## src/rtl/lisa_uart_rxfifo.sv

```systemverilog
// Receive FIFO behind the LISA UART: drains its holding register through a
// three-state handshake and buffers bytes for the CPU, with a threshold/timeout IRQ.
module lisa_uart_rxfifo #(
  parameter int DEPTH_W = 3,
  parameter int TO_W    = 8,
  parameter int TIMEOUT = 255
) (
  input  logic               clk,
  input  logic               rst_n,
  input  logic [7:0]         uart_rx_d,
  input  logic               uart_rx_avail,
  output logic               uart_rx_rd,
  input  logic               cpu_rd,
  output logic [7:0]         cpu_d,
  output logic               cpu_avail,
  output logic [DEPTH_W:0]   count,
  input  logic [DEPTH_W:0]   thresh,
  output logic               overflow,
  input  logic               ovf_clr,
  input  logic               flush,
  output logic               irq
);

  localparam int                DEPTH    = 1 << DEPTH_W;
  localparam logic [DEPTH_W:0]  FULL_CNT = (DEPTH_W+1)'(DEPTH);
  localparam logic [TO_W-1:0]   TO_MAX   = TO_W'(TIMEOUT);
  localparam logic [TO_W-1:0]   TO_LAST  = TO_W'(TIMEOUT - 1);

  typedef enum logic [1:0] {S_IDLE, S_ACK, S_HOLD} state_e;

  state_e             state, state_nxt;
  logic [7:0]         mem [DEPTH];
  logic [DEPTH_W-1:0] wr_ptr, rd_ptr;
  logic [TO_W-1:0]    to_cnt;
  logic               to_flag;
  logic               push, pop, full, accept, ovf_set;

  // ---------------------------------------------------------------------------
  // Drain handshake
  // ---------------------------------------------------------------------------
  // NOTE: sequential state uses non-blocking (<=) so every flop samples the
  // pre-edge values regardless of process ordering.
  always_ff @(posedge clk) begin
    if (!rst_n) begin
      state      <= S_IDLE;
      uart_rx_rd <= 1'b0;
    end else begin
      state      <= state_nxt;
      uart_rx_rd <= push;
    end
  end

  // NOTE: every output of this block gets a default first, so no path can
  // leave a signal unassigned and infer a latch.
  always_comb begin
    state_nxt = state;
    push      = 1'b0;
    unique case (state)
      S_IDLE: if (uart_rx_avail) begin
                push      = 1'b1;
                state_nxt = S_ACK;
              end
      S_ACK:  state_nxt = S_HOLD;
      S_HOLD: state_nxt = S_IDLE;
      default: state_nxt = S_IDLE;
    endcase
  end

  // ---------------------------------------------------------------------------
  // FIFO storage and occupancy
  // ---------------------------------------------------------------------------
  assign cpu_avail = (count != '0);
  assign full      = (count == FULL_CNT);
  assign pop       = cpu_rd && cpu_avail;
  // A simultaneous pop frees the slot, so a push into a full FIFO still lands.
  assign accept    = push && !flush && (!full || pop);
  assign ovf_set   = push && !flush && full && !pop;
  assign cpu_d     = cpu_avail ? mem[rd_ptr] : 8'h00;

  // NOTE: the storage array has no reset; entries are only observable once
  // count says they were written, so clearing them would buy nothing.
  always_ff @(posedge clk) begin
    if (accept) mem[wr_ptr] <= uart_rx_d;
  end

  always_ff @(posedge clk) begin
    if (!rst_n || flush) begin
      wr_ptr <= '0;
      rd_ptr <= '0;
      count  <= '0;
    end else begin
      if (accept) wr_ptr <= wr_ptr + 1'b1;
      if (pop)    rd_ptr <= rd_ptr + 1'b1;
      if (accept && !pop)      count <= count + 1'b1;
      else if (pop && !accept) count <= count - 1'b1;
    end
  end

  // Set wins over clear so a drop in the clearing cycle is never lost.
  always_ff @(posedge clk) begin
    if (!rst_n)       overflow <= 1'b0;
    else if (ovf_set) overflow <= 1'b1;
    else if (ovf_clr) overflow <= 1'b0;
  end

  // ---------------------------------------------------------------------------
  // Idle timeout and interrupt
  // ---------------------------------------------------------------------------
  always_ff @(posedge clk) begin
    if (!rst_n) begin
      to_cnt  <= '0;
      to_flag <= 1'b0;
    end else if (flush || push || pop || !cpu_avail) begin
      to_cnt <= '0;
      if (flush || push || pop) to_flag <= 1'b0;
    end else if (to_cnt != TO_MAX) begin
      to_cnt <= to_cnt + 1'b1;
      if (to_cnt == TO_LAST) to_flag <= 1'b1;
    end
  end

  always_ff @(posedge clk) begin
    if (!rst_n) irq <= 1'b0;
    else        irq <= ((thresh != '0) && (count >= thresh)) || to_flag;
  end

endmodule

```

## config.mk

```make
export PLATFORM = ihp-sg13g2
export DESIGN_NAME = lisa_uart_rxfifo
export DESIGN_NICKNAME = d
export VERILOG_FILES = /design/src/rtl/lisa_uart_rxfifo.sv
export SDC_FILE = /design/constraint.sdc
export NUM_CORES = 1
export LEC_CHECK = 0
export BUFFER_PORTS_ARGS = -buffer_cell sg13g2_buf_4
export CAP_MARGIN = 10
export CORE_AREA = 20 20 157 160
export DETAILED_ROUTE_END_ITERATION = 8
export DIE_AREA = 0 0 177 180
export PLACE_DENSITY = 0.7
export SYNTH_ARGS = -nofsm -noshare
export SYNTH_HDL_FRONTEND = slang
export SYNTH_SLANG_ARGS = --single-unit
```

## constraint.sdc

```tcl
create_clock -name clk -period 1.3 [get_ports clk]
set_input_delay 0.195 -clock clk [delete_from_list [all_inputs] [get_ports clk]]
set_output_delay 0.195 -clock clk [all_outputs]
set_load 0.02 [all_outputs]
```

==> results of run 1 <==
==> layer usage <==
layer	part of all wire [%]	wire length (um)	track usage [%]	up-vias
Metal5	0	0	0	-
Metal4	0.96	118	0	0
Metal3	45	5580	9.05	24
Metal2	54	6620	12.8	1183
Metal1	-	-	-	1496
==> how the worst max path moves through the flow <==
stage             start         to  cells after the start
6_report       register   cpu_d[1]                      5
5_1_grt        register   cpu_d[5]                      5
4_1_cts        register   cpu_d[1]                      5
3_5_place_dp      flush  mem[5][2]                      7
3_3_place_gp      flush  mem[5][0]                      7
2_1_floorplan  count[1]  mem[5][0]                      5
==> registers in the layout (all words and copies together), names as in the netlist, named ones only <==
register    count
count           4
to_cnt          8
rd_ptr          3
to_flag         1
irq             1
wr_ptr          3
overflow        1
state           2
uart_rx_rd      1
mem            64
==> per-stage QoR <==
stage | hold WS [ns] | util, %
floorplan | 0.241 | -
global placement | 0.256 | 48.5
detailed placement | 0.265 | 48.5
CTS | 0.0101 | 51.2
global route | 0.00398 | 52.1
finish | 0.0301 | 52.1
==> cells in the final DEF (no fill, tap or decap), types with 7 or more instances in the layout <==
cell type,count
buf_8,29
nand2b_1,11
nand3_1,8
a21oi_1,13
a21oi_2,8
nor2_1,23
mux4_1,16
nor3_1,7
mux2_1,66
tiehi,91
buf_4,32
inv_1,12
buf_1,11
dfrbpq_1,86
nand2_1,10
==> final cells by class <==
| cell class | instances | area, sq um |
|---|---|---|
| clock inverters | 5 | 27.2 |
| tie cells | 91 | 660 |
| inverters | 7 | 38.1 |
| flip-flops and latches | 91 | 4470 |
| clock buffers | 17 | 392 |
| fillers | 998 | 8920 |
| repair buffers | 62 | 936 |
| multi-input cells | 217 | 3180 |
==> power by group through the flow <==
stage	Combinational (mW)	Clock, mW	Sequential (mW)
2_1_floorplan	0.223	0	4.02
3_3_place_gp	0.333	0	4.03
3_5_place_dp	0.339	0	4.03
4_1_cts	0.351	1.68	3.99
5_1_grt	0.406	1.78	4.00
6_report	0.372	1.63	3.99
==> what timing repair did <==
item,4_1_cts,5_1_grt
resized for setup,13,22
endpoints found under the setup margin,8,20
setup buffers,1,5
pin swaps,2,7
endpoints found under the hold margin,0,0
==> cell families after synthesis <==
family	share of synthesized area (%)
mux	23.5
compound gates	3.88
xor+xnor	1.88
other cells	0.0942
buf+inv	1.79
flops	57.9
simple gates	11.0
==> results.py, run 1 <==
metrics = {
    "detailed_routing": {
        "drt_iter0_drc": 94,
        "finalWirelength_um": 12300,
        "firstDrtPassIters": 4,
        "num_vias": 2703,
        "post_drt_wl_per_cell_um": 25.1,
        "drc": 0,
        "avgViaCountPerCell": 5.52,
        "postRouteAntennaNets": 0,
    },
    "global_route": {
        "antenna_found_initial": 0,
        "grt.total_usage_pct": 5.36,
        "grt_max_degree": 17,
        "overflow": 0,
        "grt_pass1_vias": 2986,
        "grt_pass1_wl_um": 19300,
    },
    "logic_synthesis": {
        "ys_seq_area_share_pct": 57.9,
        "avgSynthCellArea_sq_um": 23.4,
        "yosysWarnings": 1,
        "synth_cell_types": 32,
        "netlist_instances": 329,
        "synth.largest_area_cell": "dfrbpq_1",
        "synth_top_area_share_pct": 57.9,
        "yosysMostFrequentCell": "dfrbpq_1",
        "synth_area_sq_mm": 0.00770,
        "synth_common_cells": "dfrbpq_1, mux2_1, nor2_1",
        "ys_seq_elements": 91,
        "synthFlopType": "dfrbpq_1",
        "netlist_top_cells_area": "dfrbpq_1, mux2_1, mux4_1",
    },
    "sta": {
        "final.period_utilization_pct": 103,
        "rsz0062_at_grt": "yes",
        "final-hold-violation-count": 0,
        "slew_headroom_pct": 90.9,
        "setup-violations-final": 8,
        "drv_fanout": 1,
        "fmax_mhz": 745,
        "worst_slack_ns": -0.0421,
        "slew_violations": 0,
        "worst_pin_slew_ns": 0.229,
        "final.setup.tns_ns": -0.185,
        "period_needed_ns": 1.34,
        "skew_ns": 0.0118,
    },
    "power": {
        "power_density_mw_per_mm2": 618,
        "p_leak_nw": 618,
        "power_mw": 6.00,
        "power.internal_mw": 5.09,
        "seqPwrFrac_pct": 66.5,
        "power_frac_clock_pct": 27.3,
        "p_sw_mw": 0.904,
        "ir_worst_vdd_v": 0.0158,
        "pwr-share-comb_pct": 6.2,
        "p_sw_share_pct": 15.1,
    },
    "placed_design": {
        "placed_area_sq_mm": 0.00904,
        "dp_cells": 462,
        "port_buffers": 33,
        "place.detailed.hpwl_um": 8840,
        "gp_congestion": 0.519,
        "place_ws_ns": 0.0239,
    },
    "floorplan": {
        "ioPinCount": 34,
        "dieArea_sq_mm": 0.0319,
        "coreArea_sq_mm": 0.0186,
        "start_util_pct": 41.4,
        "chipWidth_um": 177,
        "dieHeight_um": 180,
        "taps": 0,
        "rows": 36,
    },
    "cts": {
        "cts.clk_slew.worst_paths_ns": 0.04,
        "cts_max_level": 4,
        "hold_buffers": 0,
        "clock_latency_ns": 0.34,
        "cts_tree": "built",
        "clock_path_buffers": 2,
        "cts_buffers": 17,
        "cts_sinks": 91,
        "cts-root-buf": "buf_4",
    },
    "setup_path": {
        "path_class": "register to output pin",
        "crit_buf_inv": 2,
        "r2r_end": "mem[5][2]",
        "critPathSlowestCell": "dfrbpq_2",
        "crit_chain": "buf_16 > mux4_1 > nand2b_1 > a21oi_2 > buf_8",
        "ff2ff_setup_slack_ns": 0.08,
        "crit_arrival_ns": 1.15,
        "critical_path.top_delay_family": "flip-flops",
        "worst_setup_path_end_kind": "output pin",
        "startpoint_type": "register",
        "crit_fanout": 8,
        "cp_slowest_stage_delay_ns": 0.23,
        "timing.rr.start": "state[1]",
        "worst-endpoint-required_ns": 1.11,
        "r2r_cells": 6,
    },
    "final_layout": {
        "finalNetCount": 505,
        "antenna_cells": 0,
        "syn_to_final_growth_pct": 25.9,
        "finalInstanceArea_sq_mm": 0.00970,
        "final_cells": 490,
        "drive_above_1_share_pct": 19.2,
    },
    "min_path": {
        "worstHoldPathCells": 2,
        "hp-start": "rst_n",
        "worstHoldEndpoint": "irq",
        "hold_path_class": "input pin to register",
    },
    "run": {
        "drv_cap": 0,
    },
    "run_status": {
        "violations": "max-fanout violations, negative setup slack",
        "outcome": "finished with violations",
    },
}
Note: power is estimated with default switching activity, not from simulation.
==> inputs of run 2 (changes only) <==
Settings changed: PLACE_DENSITY 0.7 to 0.62, RECOVER_POWER set to 25.
==> run 2 against run 1 <==
Effect of this change:
- the flow still finishes with violations (max-fanout violations, negative setup slack)
- sequential share of layout area decreased by 1.0 points
- wire length is 3.4% higher
- design area increased by 2.1%
- combinational power increased by 7.5%
- worst hold slack improved by 0.045 ns
- clock-buffer cell count stayed put
- fmax decreased by 4.1%
- utilization grew 1.1 points
- largest power group unchanged
==> results.py, run 2 (same netlist as run 1, synthesis figures left out) <==
metrics = {
    "run_status": {
        "outcome": "finished with violations",
        "violations": "max-fanout violations, negative setup slack",
    },
    "floorplan": {
        "rows": 36,
        "dieHeight_um": 180,
        "coreArea_sq_mm": 0.0186,
        "start_util_pct": 41.4,
        "chipWidth_um": 177,
        "taps": 0,
        "ioPinCount": 34,
        "dieArea_sq_mm": 0.0319,
    },
    "sta": {
        "hold-worst-slack_ns": 0.0756,
        "period_needed_ns": 1.40,
        "skew_ns": 0.00270,
        "worst_pin_slew_ns": 0.324,
        "final.setup.tns_ns": -0.620,
        "fmax_mhz": 714,
        "slew_violations": 0,
        "final.period_utilization_pct": 108,
        "final-hold-violation-count": 0,
        "rsz0062_at_grt": "yes",
        "setup-violations-final": 9,
        "worst_slack_ns": -0.100,
        "drv_fanout": 1,
        "slew_headroom_pct": 87.1,
    },
    "global_route": {
        "grt_pass1_vias": 2991,
        "grt.total_usage_pct": 5.68,
        "grt_use_metal3_pct": 9.06,
        "overflow": 0,
        "grt_max_degree": 17,
        "grt_pass1_wl_um": 20100,
        "busiest_layer": "Metal2",
        "metal2_usage_pct": 14.2,
        "grtUsagemetal4_pct": 0,
        "antenna_found_initial": 0,
    },
    "setup_path": {
        "r2r_end": "mem[2][0]",
        "cp_slowest_stage_delay_ns": 0.20,
        "worst-endpoint-required_ns": 1.11,
        "crit_fanout": 7,
        "startpoint_type": "register",
        "timing.rr.start": "state[1]",
        "critPathSlowestCell": "mux4_1",
        "crit_buf_inv": 3,
        "crit_chain": "buf_8 > buf_16 > mux4_1 > nand2b_1 > a21oi_2 > buf_8",
        "ff2ff_setup_slack_ns": 0.09,
        "crit_arrival_ns": 1.21,
        "path_class": "register to output pin",
        "cpMostUsedCell": "buf_8",
        "worst_setup_path_end_kind": "output pin",
        "critical_path.top_delay_family": "buffers and inverters",
        "r2r_cells": 6,
    },
    "placed_design": {
        "port_buffers": 33,
        "place_ws_ns": 0.0330,
        "gp_congestion": 0.529,
        "place.detailed.hpwl_um": 9400,
    },
    "detailed_routing": {
        "drt_iter0_drc": 101,
        "post_drt_wl_per_cell_um": 25.0,
        "finalWirelength_um": 12700,
        "drc": 0,
        "postRouteAntennaNets": 0,
        "num_vias": 2807,
        "firstDrtPassIters": 4,
        "avgViaCountPerCell": 5.50,
    },
    "final_layout": {
        "largest-register": "mem",
        "reg_top3": "mem (64), to_cnt (8), count (4)",
        "final_common_cell": "tiehi",
        "final_cell_mix": "tiehi, dfrbpq_1, mux2_1",
        "largest_reg_flops": 64,
        "drive_above_1_share_pct": 16.9,
        "antenna_cells": 0,
        "finalNetCount": 525,
        "syn_to_final_growth_pct": 28.5,
        "final_util_pct": 53.2,
    },
    "power": {
        "ir_worst_vdd_v": 0.00690,
        "p_leak_nw": 610,
        "power_density_mw_per_mm2": 609,
        "power_mw": 6.03,
    },
    "cts": {
        "cts_sinks": 91,
        "cts-root-buf": "buf_4",
        "cts_buffers": 17,
        "cts_max_level": 4,
        "clock_path_buffers": 2,
        "cts.clk_slew.worst_paths_ns": 0.04,
        "cts_tree": "built",
        "clock_latency_ns": 0.34,
    },
    "min_path": {
        "worstHoldEndpoint": "mem[5][0]",
        "hold_path_class": "input pin to register",
        "hp-start": "uart_rx_d[0]",
        "worstHoldPathCells": 2,
    },
    "run": {
        "drv_cap": 0,
    },
}
==> run 2: cell types whose count changed in the layout (fill, tap and decap cells not counted), moves of 2 or more <==
cell and delta:
buf_1 +19, buf_2 -2, buf_4 -6, buf_8 +7, dfrbpq_1 +3, dfrbpq_2 -3, dlygate4sd3_1 +2, nand2_1 +3
nand2_2 -3
==> run 2: worst max path at each step <==
stage | depth (start not counted) | slack (ns) | to
2_1_floorplan | 5 | 0.04 | mem[5][0]
3_3_place_gp | 7 | 0.05 | mem[6][1]
3_5_place_dp | 7 | 0.03 | mem[6][6]
4_1_cts | 6 | -0.12 | cpu_d[1]
5_1_grt | 6 | -0.20 | cpu_d[1]
6_report | 6 | -0.10 | cpu_d[1]
==> run 2: metrics by stage <==
stage / cell area, sq um / cells
after CTS: 9780 / 493
final: 9900 / 510
after global placement: 9080 / 466
after global routing: 9900 / 510
after detailed placement: 9080 / 466
after floorplan: 8360 / 419
==> run 2: cell type report <==
type / count / area (sq um)
clock buffers: 17 / 392
clock inverters: 5 / 27.2
fillers: 1000 / 8710
inverters: 7 / 39.9
multi-input cells: 217 / 3150
flip-flops and latches: 91 / 4460
tie cells: 91 / 660
repair buffers: 82 / 1170
==> run 2: where the power goes <==
part	total [mW]	internal [mW]	switching [mW]
clock	1.64	0.940	0.704
combinational	0.400	0.226	0.174
sequential	3.99	3.94	0.0436
total	6.03	5.11	0.922
==> run 2: per-layer routing <==
metal   wire length, um  vias up
Metal1                -     1541
Metal2             7040     1241
Metal3             5600       25
Metal4               93        0
Metal5                0        -
==> run 2: timing repair <==
| action | 4_1_cts | 5_1_grt |
|---|---|---|
| resized for setup | 33 | 8 |
| setup buffers | 5 | 15 |
| hold buffers | 0 | 2 |
| endpoints found under the hold margin | 0 | 5 |
| pin swaps | 6 | 6 |
| endpoints found under the setup margin | 9 | 33 |
==> inputs of run 3 (changes only) <==
Settings changed: TNS_END_PERCENT set to 30.
==> run 3 against run 2 <==
Effect of this change:
- the flow still finishes with violations (max-fanout violations, negative setup slack)
- sequential power about the same
- via count decreased by 1.7%
- flip-flop and latch count unchanged
- worst setup slack got worse by 0.0049 ns
- wire length increased by 0.14%
- worst hold slack got worse by 0.0012 ns
- cell count decreased by 2.2%
- sequential share of layout area increased by 0.35 points
- utilization decreased by 0.43 points
- critical path type unchanged
- largest power group unchanged
- highest routed layer is now Metal5
==> results.py, run 3 (same netlist as run 1, synthesis figures left out) <==
metrics = {
    "run_status": {
        "outcome": "finished with violations",
        "violations": "max-fanout violations, negative setup slack",
    },
    "sta": {
        "fmax_mhz": 712,
        "drv_fanout": 1,
        "worst_pin_slew_ns": 0.319,
        "final-hold-violation-count": 0,
        "period_needed_ns": 1.41,
        "skew_ns": 0.00480,
        "slew_headroom_pct": 87.3,
        "final.period_utilization_pct": 108,
        "slew_violations": 0,
        "final.setup.tns_ns": -0.561,
        "setup-violations-final": 8,
        "hold-worst-slack_ns": 0.0744,
        "rsz0062_at_grt": "yes",
        "worst_slack_ns": -0.105,
    },
    "final_layout": {
        "finalNetCount": 514,
        "finalInstanceArea_sq_mm": 0.00982,
        "largest-register": "mem",
        "antenna_cells": 0,
        "num-fill-cells": 1011,
        "largest_reg_flops": 64,
        "final_cells": 499,
        "syn_to_final_growth_pct": 27.5,
        "drive_above_1_share_pct": 17.0,
        "final_cell_mix": "tiehi, dfrbpq_1, mux2_1",
        "final_util_pct": 52.8,
        "reg_top3": "mem (64), to_cnt (8), count (4)",
        "final_common_cell": "tiehi",
    },
    "power": {
        "power_density_mw_per_mm2": 613,
        "ir_worst_vdd_v": 0.00623,
        "power_mw": 6.02,
        "p_leak_nw": 611,
    },
    "floorplan": {
        "dieArea_sq_mm": 0.0319,
        "start_util_pct": 41.4,
        "chipWidth_um": 177,
        "coreArea_sq_mm": 0.0186,
        "rows": 36,
        "taps": 0,
        "dieHeight_um": 180,
        "ioPinCount": 34,
    },
    "global_route": {
        "grt_max_degree": 17,
        "overflow": 0,
        "antenna_found_initial": 0,
        "grt.total_usage_pct": 5.66,
        "grt_pass1_vias": 2979,
        "grt_pass1_wl_um": 20000,
    },
    "setup_path": {
        "worst_setup_path_end_kind": "output pin",
        "startpoint_type": "register",
        "r2r_cells": 6,
        "crit_fanout": 7,
        "path_class": "register to output pin",
        "crit_arrival_ns": 1.21,
        "worst-endpoint-required_ns": 1.11,
    },
    "placed_design": {
        "gp_congestion": 0.529,
        "place.detailed.hpwl_um": 9400,
        "port_buffers": 33,
        "placed_area_sq_mm": 0.00908,
        "dp_cells": 466,
        "place_ws_ns": 0.0330,
    },
    "cts": {
        "cts_tree": "built",
        "cts.clk_slew.worst_paths_ns": 0.04,
        "clock_path_buffers": 2,
        "cts_max_level": 4,
        "cts_buffers": 17,
        "clock_latency_ns": 0.34,
        "cts_sinks": 91,
        "cts-root-buf": "buf_4",
    },
    "detailed_routing": {
        "wl_metal2_um": 7060,
        "num_vias": 2760,
        "postRouteAntennaNets": 0,
        "post_drt_wl_per_cell_um": 25.6,
        "firstDrtPassIters": 4,
        "wl_metal4_um": 140,
        "drt_iter0_drc": 78,
        "finalWirelength_um": 12800,
        "wl_metal3_um": 5540,
        "drc": 0,
        "avgViaCountPerCell": 5.53,
    },
    "run": {
        "drv_cap": 0,
    },
    "min_path": {
        "worstHoldPathCells": 2,
        "hold_path_class": "input pin to register",
    },
}
-- run 3: power by group --
group          internal, mW  switching (mW)
registers              3.94          0.0447
logic                 0.214           0.171
clock network         0.941           0.701
-- run 3: cell type report --
type                       instances  area [sq um]  area share, %
clock buffer                      17           392           3.99
clock inverter                     5          27.2          0.277
inverter                           7          38.1          0.388
multi-input combinational        217          3170           32.3
sequential                        91          4460           45.4
tie                               91           660           6.72
timing repair buffer              71          1070           10.9
-- run 3: layer usage --
layer	share of wire (%)	vias to the layer above	global-route usage [%]
Metal3	43	34	9.06
Metal1	-	1517	-
Metal4	1.1	2	0
Metal5	0.11	-	0
Metal2	55	1207	14.1
-- run 3: worst paths after layout --
kind                                    from   endpoint  slack [ns]
worst min-delay path            uart_rx_d[7]  mem[7][7]        0.07
worst max register to register      state[1]  mem[2][0]        0.05
worst min register to register      state[1]   state[1]        0.26
worst max-delay path                register   cpu_d[4]       -0.11
-- run 3: timing repair --
action	CTS	global route
pin swaps	4	9
setup buffers	0	9
hold buffers	0	2
hold endpoints to repair	0	5
gates resized for setup	33	6
endpoints found under the setup margin	9	30
-- run 3: worst max-delay path, cell delays in order, from the launching register on --
cell and delay (ns):
dfrbpq_1 0.19, buf_8 0.10, buf_16 0.08, buf_1 0.08, mux4_1 0.22, nand2b_1 0.05
a21oi_2 0.06, buf_8 0.09
